`config.mk`:
```
export PLATFORM = ihp-sg13g2
export DESIGN_NAME = mem_port_arbiter
export DESIGN_NICKNAME = d
export VERILOG_FILES = /design/src/rtl/mem_port_arbiter_pkg.sv /design/src/rtl/arb_watchdog.sv /design/src/rtl/mem_port_arbiter.sv
export SDC_FILE = /design/constraint.sdc
export NUM_CORES = 1
export LEC_CHECK = 0
export BUFFER_PORTS_ARGS = -buffer_cell sg13g2_buf_1
export CAP_MARGIN = 25
export CORE_MARGIN = 25
export CORE_UTILIZATION = 50
export DETAILED_ROUTE_END_ITERATION = 7
export PLACE_DENSITY = 0.87
export SLEW_MARGIN = 20
export SYNTH_ARGS = -nofsm -noshare
export SYNTH_HDL_FRONTEND = slang
export SYNTH_SLANG_ARGS = --single-unit
```
`constraint.sdc`:
```
create_clock -name clk -period 3 [get_ports clk]
set_input_delay 0.9 -clock clk [delete_from_list [all_inputs] [get_ports clk]]
set_output_delay 0.9 -clock clk [all_outputs]
set_load 0.01 [all_outputs]
```
`src/rtl/mem_port_arbiter_pkg.sv`:
```
// Shared encodings and defaults for the memory port arbiter.
package mem_port_arbiter_pkg;

  // Grant FSM state encoding
  typedef enum logic [1:0] {
    ST_IDLE  = 2'b00,
    ST_ISSUE = 2'b01,
    ST_WAIT  = 2'b10
  } arb_state_e;

  // Which port owns the transaction currently in flight
  typedef enum logic {
    OWN_I = 1'b0,
    OWN_D = 1'b1
  } arb_owner_e;

  // Default WAIT-state budget before the watchdog gives up on the memory
  localparam int unsigned DEFAULT_TIMEOUT = 32;

endpackage

```
`src/rtl/arb_watchdog.sv`:
```
// Clear/enable cycle counter with a terminal-count flag. o_tc is high in the
// enabled cycle whose increment would bring the count to TIMEOUT.
module arb_watchdog
  import mem_port_arbiter_pkg::*;
#(
  parameter int unsigned TIMEOUT = DEFAULT_TIMEOUT
) (
  input  logic clk,
  input  logic rst,
  input  logic i_clr,
  input  logic i_en,
  output logic o_tc
);

  localparam int unsigned CW = $clog2(TIMEOUT + 1);
  localparam logic [CW-1:0] TC_VAL = CW'(TIMEOUT - 1);

  logic [CW-1:0] r_count;

  // Count enabled cycles; clear has priority so a finished wait restarts at 0
  always_ff @(posedge clk or negedge rst) begin
    if (!rst) begin
      r_count <= '0;
    end else if (i_clr) begin
      r_count <= '0;
    end else if (i_en) begin
      r_count <= r_count + 1'b1;
    end
  end

  assign o_tc = i_en & (r_count == TC_VAL);

endmodule

```
`src/rtl/mem_port_arbiter.sv`:
```
// Shares one multi-cycle memory between the fetch (I) and data (D) ports.
// Handshake: a port's request is a level held until its done pulse; done is
// a one-cycle registered strobe and the port is masked from arbitration in
// that cycle. Toward memory, m_req is a one-cycle command strobe issued only
// when m_busy is low, and m_done is a one-cycle completion strobe in WAIT.
module mem_port_arbiter
  import mem_port_arbiter_pkg::*;
#(
  parameter int unsigned AW      = 16,
  parameter int unsigned DW      = 16,
  parameter int unsigned TIMEOUT = DEFAULT_TIMEOUT
) (
  input  logic          clk,
  input  logic          rst,
  input  logic          i_req,
  input  logic [AW-1:0] i_addr,
  output logic [DW-1:0] i_rdata,
  output logic          i_done,
  output logic          i_stall,
  input  logic          d_rd,
  input  logic          d_wr,
  input  logic [AW-1:0] d_addr,
  input  logic [DW-1:0] d_wdata,
  output logic [DW-1:0] d_rdata,
  output logic          d_done,
  output logic          d_stall,
  output logic          m_req,
  output logic          m_wr,
  output logic [AW-1:0] m_addr,
  output logic [DW-1:0] m_wdata,
  input  logic          m_busy,
  input  logic          m_done,
  input  logic [DW-1:0] m_rdata,
  output logic          err,
  output arb_state_e    dbg_state
);

  arb_state_e r_state;
  arb_state_e w_state_nxt;
  arb_owner_e r_owner;
  logic       r_prio_i;
  logic       r_is_wr;
  logic       r_err;
  logic       r_i_done;
  logic       r_d_done;
  logic [DW-1:0] r_i_rdata;
  logic [DW-1:0] r_d_rdata;
  logic          r_m_req;
  logic          r_m_wr;
  logic [AW-1:0] r_m_addr;
  logic [DW-1:0] r_m_wdata;

  logic w_i_pend;
  logic w_d_pend;
  logic w_grant_i;
  logic w_grant_d;
  logic w_finish;
  logic w_timeout;
  logic w_tc;

  // A port that is completing this cycle is not pending, preventing a re-grant
  assign w_i_pend = i_req & ~r_i_done;
  assign w_d_pend = (d_rd | d_wr) & ~r_d_done;

  arb_watchdog #(
    .TIMEOUT(TIMEOUT)
  ) u_watchdog (
    .clk  (clk),
    .rst  (rst),
    .i_clr((r_state != ST_WAIT) | w_finish),
    .i_en (r_state == ST_WAIT),
    .o_tc (w_tc)
  );

  // State register
  always_ff @(posedge clk or negedge rst) begin
    if (!rst) begin
      r_state <= ST_IDLE;
    end else begin
      r_state <= w_state_nxt;
    end
  end

  // Next state and grant/finish decisions; fetch wins a tie only when prio_i is set
  always_comb begin
    w_state_nxt = r_state;
    w_grant_i   = 1'b0;
    w_grant_d   = 1'b0;
    w_finish    = 1'b0;
    unique case (r_state)
      ST_IDLE: begin
        if (!m_busy) begin
          if (w_i_pend && (!w_d_pend || r_prio_i)) begin
            w_grant_i   = 1'b1;
            w_state_nxt = ST_ISSUE;
          end else if (w_d_pend) begin
            w_grant_d   = 1'b1;
            w_state_nxt = ST_ISSUE;
          end
        end
      end
      ST_ISSUE: begin
        w_state_nxt = ST_WAIT;
      end
      ST_WAIT: begin
        if (m_done || w_tc) begin
          w_finish    = 1'b1;
          w_state_nxt = ST_IDLE;
        end
      end
      default: begin
        w_state_nxt = ST_IDLE;
      end
    endcase
  end

  // A real response beats the watchdog when both land in the same cycle
  assign w_timeout = w_finish & ~m_done;

  // Grant bookkeeping: owner, write flag and the fairness bit
  always_ff @(posedge clk or negedge rst) begin
    if (!rst) begin
      r_owner  <= OWN_D;
      r_prio_i <= 1'b0;
      r_is_wr  <= 1'b0;
    end else if (w_grant_i) begin
      r_owner  <= OWN_I;
      r_prio_i <= 1'b0;
      r_is_wr  <= 1'b0;
    end else if (w_grant_d) begin
      r_owner  <= OWN_D;
      r_is_wr  <= d_wr;
      if (w_i_pend) begin
        r_prio_i <= 1'b1;
      end
    end
  end

  // Memory command registers: loaded on grant, visible only during ISSUE
  always_ff @(posedge clk or negedge rst) begin
    if (!rst) begin
      r_m_req   <= 1'b0;
      r_m_wr    <= 1'b0;
      r_m_addr  <= '0;
      r_m_wdata <= '0;
    end else if (w_grant_i) begin
      r_m_req   <= 1'b1;
      r_m_wr    <= 1'b0;
      r_m_addr  <= i_addr;
      r_m_wdata <= '0;
    end else if (w_grant_d) begin
      r_m_req   <= 1'b1;
      r_m_wr    <= d_wr;
      r_m_addr  <= d_addr;
      r_m_wdata <= d_wdata;
    end else begin
      r_m_req   <= 1'b0;
      r_m_wr    <= 1'b0;
      r_m_addr  <= '0;
      r_m_wdata <= '0;
    end
  end

  // Completion: route read data to the owner and pulse its done for one cycle
  always_ff @(posedge clk or negedge rst) begin
    if (!rst) begin
      r_i_done  <= 1'b0;
      r_d_done  <= 1'b0;
      r_i_rdata <= '0;
      r_d_rdata <= '0;
    end else begin
      r_i_done <= 1'b0;
      r_d_done <= 1'b0;
      if (w_finish) begin
        if (r_owner == OWN_I) begin
          r_i_done  <= 1'b1;
          r_i_rdata <= w_timeout ? '0 : m_rdata;
        end else begin
          r_d_done <= 1'b1;
          if (w_timeout) begin
            r_d_rdata <= '0;
          end else if (!r_is_wr) begin
            r_d_rdata <= m_rdata;
          end
        end
      end
    end
  end

  // Sticky watchdog flag
  always_ff @(posedge clk or negedge rst) begin
    if (!rst) begin
      r_err <= 1'b0;
    end else if (w_timeout) begin
      r_err <= 1'b1;
    end
  end

  assign i_rdata   = r_i_rdata;
  assign i_done    = r_i_done;
  assign i_stall   = i_req & ~r_i_done;
  assign d_rdata   = r_d_rdata;
  assign d_done    = r_d_done;
  assign d_stall   = (d_rd | d_wr) & ~r_d_done;
  assign m_req     = r_m_req;
  assign m_wr      = r_m_wr;
  assign m_addr    = r_m_addr;
  assign m_wdata   = r_m_wdata;
  assign err       = r_err;
  assign dbg_state = r_state;

endmodule

```
==> results of run 1 <==
==> worst paths after layout <==
| check | startpoint | to | cells past startpoint |
|---|---|---|---|
| max reg2reg | u_watchdog.r_count[0] | i_rdata[12] | 6 |
| max | d_wr | d_stall | 5 |
| min | err | err | 1 |
| max in group asynchronous | rst | i_rdata[11] | 4 |
| min reg2reg | err | err | 1 |
| min in group asynchronous | rst | m_addr[9] | 1 |
==> report_power, final <==
part	total [mW]	switching (mW)	internal, mW
combinational	0.730	0.445	0.284
clock	0.656	0.255	0.401
sequential	1.95	0.105	1.85
==> per-layer routing <==
| layer | GRT usage, % | part of all wire [%] |
|---|---|---|
| Metal2 | 18.8 | 48 |
| Metal3 | 13.2 | 49 |
| Metal4 | 0 | 2.5 |
| Metal5 | 0 | 0 |
==> cells by family after synthesis <==
group | Yosys count
buf+inv | 26
simple gates | 152
xor+xnor | 4
flops | 80
compound gates | 55
==> cell usage in the layout (no fill, tap or decap), drive strengths merged, types with 2 or more instances in the layout <==
cell type  instances
inv                5
xnor2              2
and3               3
nor2b              5
o21ai             34
nand2             40
nand2b             3
nor2              10
nand3b             2
xor2               2
buf              198
nand4             17
nor3               4
a21oi              3
dfrbpq            80
nand3             32
a21o              18
and2              33
==> sequential cells by signal (all words and copies together) (netlist names) <==
name	cells
d_done	1
d_rdata	16
dbg_state	2
err	1
i_done	1
i_rdata	16
m_addr	16
m_req	1
m_wdata	16
m_wr	1
r_is_wr	1
r_owner	1
r_prio_i	1
u_watchdog.r_count	6
==> cells in the mapped netlist, types with 2 or more instances <==
library cell	count
buf_1	13
nand3_1	32
nor2b_1	4
dfrbpq_1	80
nand2_1	39
buf_2	5
and3_1	3
a21oi_1	2
nand3b_1	2
o21ai_1	34
xor2_1	2
nand2b_1	3
nand4_1	17
nor2_1	9
a21o_1	18
and2_1	33
nor3_1	3
xnor2_1	2
inv_1	5
buf_4	2
==> cell type report <==
type,count,area (um^2),share of cell area (%)
flip-flops and latches,80,3920,51.3
clock buffers,17,392,5.13
multi-input cells,211,1990,26.1
repair buffers,181,1320,17.2
inverters,5,27.2,0.356
==> flow_metrics.tcl, run 1 <==
set metrics [dict create \
    drtIter0Drc 193 \
    synth_top_area_share_pct 63.9 \
    die-width_um 161 \
    post_drt_wl_per_cell_um 30.1 \
    fin_nets 567 \
    finalMaxSlewViolations 0 \
    cp_cell_sequence "buf_1 > or2_1 > nand2_1 > inv_1 > buf_1" \
    postCtsSetupRepairBufs 0 \
    die_area_um2 25800 \
    worst_slack_ns 0.740 \
    power_leakage_nw 293 \
    synth_xor_area_share_pct 0.947 \
    crit_type "primary input to primary output" \
    cts_resized 0 \
    cap_violations 0 \
    r2r_setup_slack_ns 1.59 \
    cts_sinks 80 \
    clock_skew_ns 0.00325 \
    cp_num_buf_inv 3 \
    wl_metal4_um 368 \
    drtAntennaViolNets 0 \
    holdWs_ns 0.288 \
    synth_area_leaders "dfrbpq_1 (64%), o21ai_1 (5.0%), and2_1 (4.9%)" \
    slowest_stage "nand2_1" \
    route.detailed.drc 0 \
    grt_antenna_before_repair 0 \
    diodes 0 \
    synth_comb_area_leader "simple AND/OR/NAND/NOR gates" \
    wirelength_um 14900 \
    cts_inserted_buffers 17 \
    cts_root_buf "buf_4" \
    hold_class "flip-flop to flip-flop" \
    cts_tree "built" \
    status "finished, violations left" \
    hold_viol 0 \
    ys_types 29 \
    grtUsageTotal_pct 7.87 \
    fin_crit_sh_pct 75.3 \
    power_mw 3.34 \
    synth-simple-area-share_pct 22.3 \
    preCtsSetupSlack_ns 0.762 \
    netlist_instances 317 \
    core_area_um2 11600 \
    grt_pass1_wl_um 22300 \
    critPathCaptureType "primary output" \
    clk_pin_slew_ns 0.03 \
    dr.pass1.iters 5 \
    ir_worst_vdd_v 0.00536 \
    portBuffers 143 \
    rsz0062_at_grt "no" \
    area_growth_pct 24.7 \
    max_freq_mhz 443 \
    htree_levels 4 \
    postCtsHoldBufs 0 \
    fillers 569 \
    grt_max_degree 17 \
    gr-total-overflow 0 \
    synth-seq-cells 80 \
    rows 28 \
    drive_gt1_share_pct 4.66 \
    min_period_ns 2.26 \
    netlist_area_um2 6130 \
    die_h_um 161 \
    synth_area_leader_cell "dfrbpq_1" \
    place_area_um2 7250 \
    clkLatencyLatePin_ns 0.33 \
    cpMostUsedCell "buf_1" \
    grt_pass1_vias 3001 \
    drt-metal2-wl_um 7200 \
    tightest_slew_ns 0.311 \
    slew_headroom_pct 87.6 \
    yosysWarnings 1 \
    drv_fanout 1 \
    dp_cells 477 \
    via_per_inst 5.97 \
    violations "fanout limit" \
    start_util_pct 52.7 \
    cts_buffer_depth 2 \
    design_area_um2 7650 \
    crit_arrival_ns 1.36 \
    io_pins 144 \
    cp-start-kind "primary input" \
    synth_compound_gate_area_share_pct 9.29 \
    routabilityCongestion 0.638 \
    via_count 2947 \
    cp_max_fo 4 \
    layout.cells.non_filler 494 \
    crit_family "simple AND/OR/NAND/NOR gates" \
    metal3_length_um 7290 \
    syn_area_per_cell_um2 19.3 \
    synth_flop_cell "dfrbpq_1" \
    synth_mux_area_share_pct 0 \
    seq_area_frac_synth_pct 63.9 \
    syn-num-nets 388 \
    cpPeakStageDelay_ns 0.14 \
    dp_hpwl_um 12200 \
    critPathRequiredTime_ns 2.10 \
    taps 0 \
    setup_tns_ns 0 \
    p_per_area_nw_per_um2 436 \
    setup_viol 0 \
    final_core_util_pct 65.7 \
]
No activity file was read; power rests on OpenSTA's default activity.
==> run 2: changes to the inputs <==
--- a/config.mk
+++ b/config.mk
@@ -5,12 +5,13 @@
 export SDC_FILE = /design/constraint.sdc
 export NUM_CORES = 1
 export LEC_CHECK = 0
+export ABC_AREA = 1
 export BUFFER_PORTS_ARGS = -buffer_cell sg13g2_buf_1
 export CAP_MARGIN = 25
 export CORE_MARGIN = 25
-export CORE_UTILIZATION = 50
+export CORE_UTILIZATION = 49
 export DETAILED_ROUTE_END_ITERATION = 7
-export PLACE_DENSITY = 0.87
+export PLACE_DENSITY = 0.86
 export SLEW_MARGIN = 20
 export SYNTH_ARGS = -nofsm -noshare
 export SYNTH_HDL_FRONTEND = slang
==> constraint.sdc (replaced) <==
create_clock -name clk -period 2.25 [get_ports clk]
set_input_delay 0.675 -clock clk [delete_from_list [all_inputs] [get_ports clk]]
set_output_delay 0.675 -clock clk [all_outputs]
set_load 0.01 [all_outputs]
==> run 2 against run 1 <==
Effect of this change:
- the flow still finishes with violations (fanout limit)
- final cell count increased by 2.6%
- worst setup slack worse by 0.26 ns
- sequential cell count stayed put
- wire length down 8.7%
- global-route usage is 0.57 points lower
- clock skew is 0.00068 ns higher
- die area about the same
==> flow_metrics.tcl, run 2 <==
set metrics [dict create \
    status "finished, violations left" \
    violations "fanout limit" \
    finalMaxSlewViolations 0 \
    drv_fanout 1 \
    cts_tree "built" \
    synth-simple-area-share_pct 21.3 \
    critPathRequiredTime_ns 1.57 \
    via_per_inst 5.21 \
    use_metal3_pct 10.6 \
    grtUsageTotal_pct 7.29 \
    slew_headroom_pct 90.7 \
    grt_pass1_vias 2712 \
    crit_arrival_ns 1.09 \
    power_mw 4.29 \
    post_drt_wl_per_cell_um 26.7 \
    synth_compound_gate_area_share_pct 6.01 \
    cp-start-kind "primary input" \
    yosysMostFrequentCell "dfrbpq_1" \
    syn-num-nets 399 \
    hold_class "flip-flop to flip-flop" \
    grt_antenna_before_repair 0 \
    netlist_instances 328 \
    synth_xor_area_share_pct 0 \
    yosysWarnings 1 \
    via_count 2644 \
    drive_gt1_share_pct 7.69 \
    clock_skew_ns 0.00393 \
    layout_common_cells "buf_1 (171), dfrbpq_1 (80), nand2_1 (72)" \
    grt-busiest-layer "Metal2" \
    critPathCaptureType "primary output" \
    final_common_cell "buf_1" \
    wirelength_um 13600 \
    dp_cells 490 \
    dr.pass1.iters 4 \
    layout.cells.non_filler 507 \
    cts_buffer_depth 2 \
    area_growth_pct 24.3 \
    io_pins 144 \
    synth_mux_area_share_pct 0 \
    routabilityCongestion 0.575 \
    grt.metal2_usage_pct 19.1 \
    crit_type "primary input to primary output" \
    rsz0062_at_grt "no" \
    globalRoutemetal4Util_pct 0.469 \
    synth_area_leader_cell "dfrbpq_1" \
    setup_viol 0 \
    dp_hpwl_um 11400 \
    route.detailed.drc 0 \
    cts_root_buf "buf_4" \
    synth_top_area_share_pct 65.2 \
    die-width_um 161 \
    core_area_um2 11600 \
    synth_comb_area_leader "simple AND/OR/NAND/NOR gates" \
    ys_types 22 \
    ys_top_cells_by_count "dfrbpq_1 (80), nand2_1 (72), inv_1 (46)" \
    htree_levels 4 \
    start_util_pct 51.6 \
    clk_pin_slew_ns 0.03 \
    hold_viol 0 \
    die_area_um2 25800 \
    die_h_um 161 \
    grt_max_degree 17 \
    netlist_area_um2 6010 \
    synth_flop_cell "dfrbpq_1" \
    seq_area_frac_synth_pct 65.2 \
    min_period_ns 1.77 \
    drtIter0Drc 150 \
    max_freq_mhz 565 \
    setup_tns_ns 0 \
    tightest_slew_ns 0.232 \
    cts_sinks 80 \
    grt_pass1_wl_um 20300 \
    drtAntennaViolNets 0 \
    diodes 0 \
    synth-seq-cells 80 \
    portBuffers 143 \
    synth_area_leaders "dfrbpq_1 (65%), nand2_1 (8.7%), o21ai_1 (5.3%)" \
    cts_resized 0 \
    postCtsSetupRepairBufs 0 \
    clkLatencyLatePin_ns 0.33 \
    gr-total-overflow 0 \
    ir_worst_vdd_v 0.00491 \
    fin_crit_sh_pct 78.6 \
    fillers 608 \
    rows 28 \
    power_leakage_nw 298 \
    fin_nets 580 \
    p_per_area_nw_per_um2 574 \
    syn_area_per_cell_um2 18.3 \
    cap_violations 0 \
    cts_inserted_buffers 17 \
    cp_max_fo 5 \
    taps 0 \
    postCtsHoldBufs 0 \
]
run 2: changes by cell type after synthesis, moves of 11 or more:
cell,change
buf_1,-11
nand2_1,+33
nand3_1,-13
inv_1,+41
nor2b_1,+19
and2_1,-33
nand4_1,-16
a21o_1,-16
run 2: cell type report:
cell class / count / area (um^2) / share of cell area (%)
clock buffers: 17 / 392 / 5.25
inverters: 47 / 258 / 3.45
flip-flops and latches: 80 / 3920 / 52.5
multi-input cells: 190 / 1640 / 22.0
repair buffers: 173 / 1260 / 16.9
run 2: logic make-up after synthesis:
| kind of cell | Yosys count |
|---|---|
| flip-flops | 80 |
| AO/OA/AOI/OAI | 39 |
| buffers and inverters | 58 |
| AND/OR/NAND/NOR | 151 |
run 2: metal layers:
layer	vias to the layer above	share of wire, %	wire [um]
Metal4	0	2.6	350
Metal3	45	41	5560
Metal1	1436	-	-
Metal2	1163	56	7650
Metal5	-	0	0
run 2: critical path: stages:
cell,delay [ns]
buf_1,0.05
inv_1,0.04
a21oi_1,0.17
buf_1,0.16
run 2: stage by stage:
step,cell area [um^2],setup WS [ns],hold slack (ns),util (%)
global route,7470,0.411,0.302,64.2
floorplan,6010,0.705,0.258,-
detailed placement,7080,0.457,0.273,60.8
finish,7470,0.481,0.281,64.2
global placement,7080,0.468,0.270,60.8
CTS,7470,0.461,0.283,64.2
run 2: where the power goes:
group | switching, mW | total (mW) | internal, mW
combinational | 0.482 | 0.790 | 0.308
clock | 0.336 | 0.871 | 0.535
sequential | 0.121 | 2.63 | 2.51
total | 0.939 | 4.29 | 3.35
run 2: path summary, 6_finish.rpt:
kind | startpoint | to | slack [ns] | depth (start not counted)
setup / recovery | d_wr | d_stall | 0.48 | 4
hold / removal | u_watchdog.r_count[0] | u_watchdog.r_count[0] | 0.28 | 1
setup reg to reg | u_watchdog.r_count[0] | i_rdata[5] | 0.82 | 10
hold reg to reg | u_watchdog.r_count[0] | u_watchdog.r_count[0] | 0.28 | 1
max in group asynchronous | rst | i_rdata[4] | 1.10 | 3
min in group asynchronous | rst | d_rdata[11] | 0.64 | 1
==> run 3: changes to the inputs <==
--- a/config.mk
+++ b/config.mk
@@ -9,9 +9,9 @@
 export BUFFER_PORTS_ARGS = -buffer_cell sg13g2_buf_1
 export CAP_MARGIN = 25
 export CORE_MARGIN = 25
-export CORE_UTILIZATION = 49
+export CORE_UTILIZATION = 44
 export DETAILED_ROUTE_END_ITERATION = 7
-export PLACE_DENSITY = 0.86
+export PLACE_DENSITY = 0.82
 export SLEW_MARGIN = 20
 export SYNTH_ARGS = -nofsm -noshare
 export SYNTH_HDL_FRONTEND = slang
==> constraint.sdc (replaced) <==
create_clock -name clk -period 1.55 [get_ports clk]
set_input_delay 0.465 -clock clk [delete_from_list [all_inputs] [get_ports clk]]
set_output_delay 0.465 -clock clk [all_outputs]
set_load 0.01 [all_outputs]
==> run 3 against run 2 <==
Effect of this change:
- the run still ends with fanout limit unresolved
- sequential cell count unchanged
- worst setup slack worse by 0.29 ns
- register-to-register slack got worse by 0.63 ns
- clock power is 47% higher
- combinational power increased by 47%
- sequential share of layout area decreased by 0.67 points
- first-iteration DRC count decreased by 33%
- worst hold slack got worse by 0.0024 ns
- wire length is 1.1% higher
- global-route usage is 0.52 points lower
- clock skew about the same
- total power up 46%
==> flow_metrics.tcl, run 3 (synthesis results as in run 2) <==
set metrics [dict create \
    status "finished, violations left" \
    violations "fanout limit" \
    drtIter0Drc 101 \
    max_freq_mhz 735 \
    power_mw 6.25 \
    start_util_pct 45.6 \
    slew_headroom_pct 91.4 \
    cts_tree "built" \
    place_area_um2 7170 \
    die_area_um2 27800 \
    final_core_util_pct 57.4 \
    setup_tns_ns 0 \
    core_area_um2 13200 \
    min_from "r_owner" \
    rows 30 \
    finalMaxSlewViolations 0 \
    route.detailed.drc 0 \
    r2r_setup_slack_ns 0.19 \
    crit_type "flip-flop to flip-flop" \
    hold_class "flip-flop to flip-flop" \
    crit_arrival_ns 1.55 \
    drive_gt1_share_pct 8.75 \
    preCtsSetupSlack_ns 0.0902 \
    cts_inserted_buffers 17 \
    p_int_mw 4.87 \
    swShare_pct 22.0 \
    p_per_area_nw_per_um2 826 \
    reg2reg_to "i_rdata[7]" \
    wirelength_um 13700 \
    min_period_ns 1.36 \
    design_area_um2 7570 \
    via_count 2672 \
    cp_max_fo 8 \
    post_drt_wl_per_cell_um 26.7 \
    grtUsageTotal_pct 6.77 \
    cts_sinks 80 \
    fin_crit_sh_pct 87.7 \
    gr-total-overflow 0 \
    hold_path_depth 1 \
    worst_slack_ns 0.190 \
    clk_pin_slew_ns 0.03 \
    ir_worst_vdd_v 0.0103 \
    grt_antenna_before_repair 0 \
    die_h_um 167 \
    critPathRequiredTime_ns 1.74 \
    routabilityCongestion 0.582 \
    grt_max_degree 17 \
    area_growth_pct 25.9 \
    dp_hpwl_um 11700 \
    critPathCaptureType "flip-flop" \
    die-width_um 167 \
    portBuffers 143 \
    power.switching_mw 1.37 \
    power_leakage_nw 395 \
    grt_pass1_wl_um 21000 \
    layout_common_cells "buf_1 (172), dfrbpq_1 (80), nand2_1 (72)" \
    clock_skew_ns 0.00437 \
    cts_root_buf "buf_4" \
    dp_cells 497 \
    clock_power_share_pct 20.5 \
    fillers 703 \
    holdWs_ns 0.278 \
    clkLatencyLatePin_ns 0.33 \
    taps 0 \
    seq_power_share_pct 60.9 \
    grt_pass1_vias 2903 \
    fin_nets 587 \
    setup_viol 0 \
    diodes 0 \
    cts_buffer_depth 2 \
    r2r_cells 10 \
    drv_fanout 1 \
    r2r_start "u_watchdog.r_count[0]" \
    drtAntennaViolNets 0 \
    cap_violations 0 \
    postCtsHoldBufs 0 \
    cp-start-kind "flip-flop" \
    via_per_inst 5.20 \
    final_common_cell "buf_1" \
    power_frac_comb_pct 18.6 \
    critPathLaunch "u_watchdog.r_count[0]" \
    io_pins 144 \
    hold_viol 0 \
    tightest_slew_ns 0.215 \
    layout.cells.non_filler 514 \
    postCtsSetupRepairBufs 0 \
    dr.pass1.iters 4 \
    htree_levels 4 \
    hold_path_end "d_done" \
    rsz0062_at_grt "no" \
    cts_resized 0 \
]
-- run 3: worst max-delay path by stage --
stage / endpoint / slack, ns / cells after the start
5_1_grt: i_rdata[14] / 0.07 / 10
4_1_cts: d_stall / 0.19 / 4
2_1_floorplan: m_addr[5] / 0.26 / 7
3_3_place_gp: m_wdata[5] / 0.14 / 8
3_5_place_dp: m_wdata[12] / 0.09 / 8
6_report: i_rdata[7] / 0.19 / 10
-- run 3: cell type report --
| class | instances | area, um^2 | share of cell area [%] |
|---|---|---|---|
| Inverter | 47 | 258 | 3.41 |
| Timing Repair Buffer | 180 | 1360 | 17.9 |
| Sequential cell | 80 | 3920 | 51.8 |
| Multi-Input combinational cell | 190 | 1640 | 21.7 |
| Clock buffer | 17 | 392 | 5.18 |
-- run 3: layer usage --
| layer | wire (um) | global-route usage, % | vias to the layer above | share of wire, % |
|---|---|---|---|---|
| Metal1 | - | - | 1448 | - |
| Metal5 | 0 | 0 | - | 0 |
| Metal3 | 6170 | 10.6 | 31 | 45 |
| Metal2 | 7400 | 17.1 | 1193 | 54 |
| Metal4 | 144 | 0 | 0 | 1.1 |
-- run 3: power by group through the flow --
stage | Combinational (mW) | Sequential, mW | Clock [mW]
2_1_floorplan | 0.493 | 3.94 | 0
3_3_place_gp | 1.15 | 3.82 | 0
3_5_place_dp | 1.19 | 3.84 | 0
4_1_cts | 1.20 | 3.81 | 1.31
5_1_grt | 1.33 | 3.85 | 1.39
6_report | 1.16 | 3.80 | 1.28
-- run 3: worst max-delay path, stage by stage (launching register included) --
cell	delay, ns
dfrbpq_1	0.20
nand2_2	0.09
nor2_2	0.08
nand3_1	0.12
nand2_1	0.07
nand3_1	0.14
nor2_2	0.09
buf_2	0.13
buf_1	0.17
nand2_1	0.08
o21ai_1	0.05
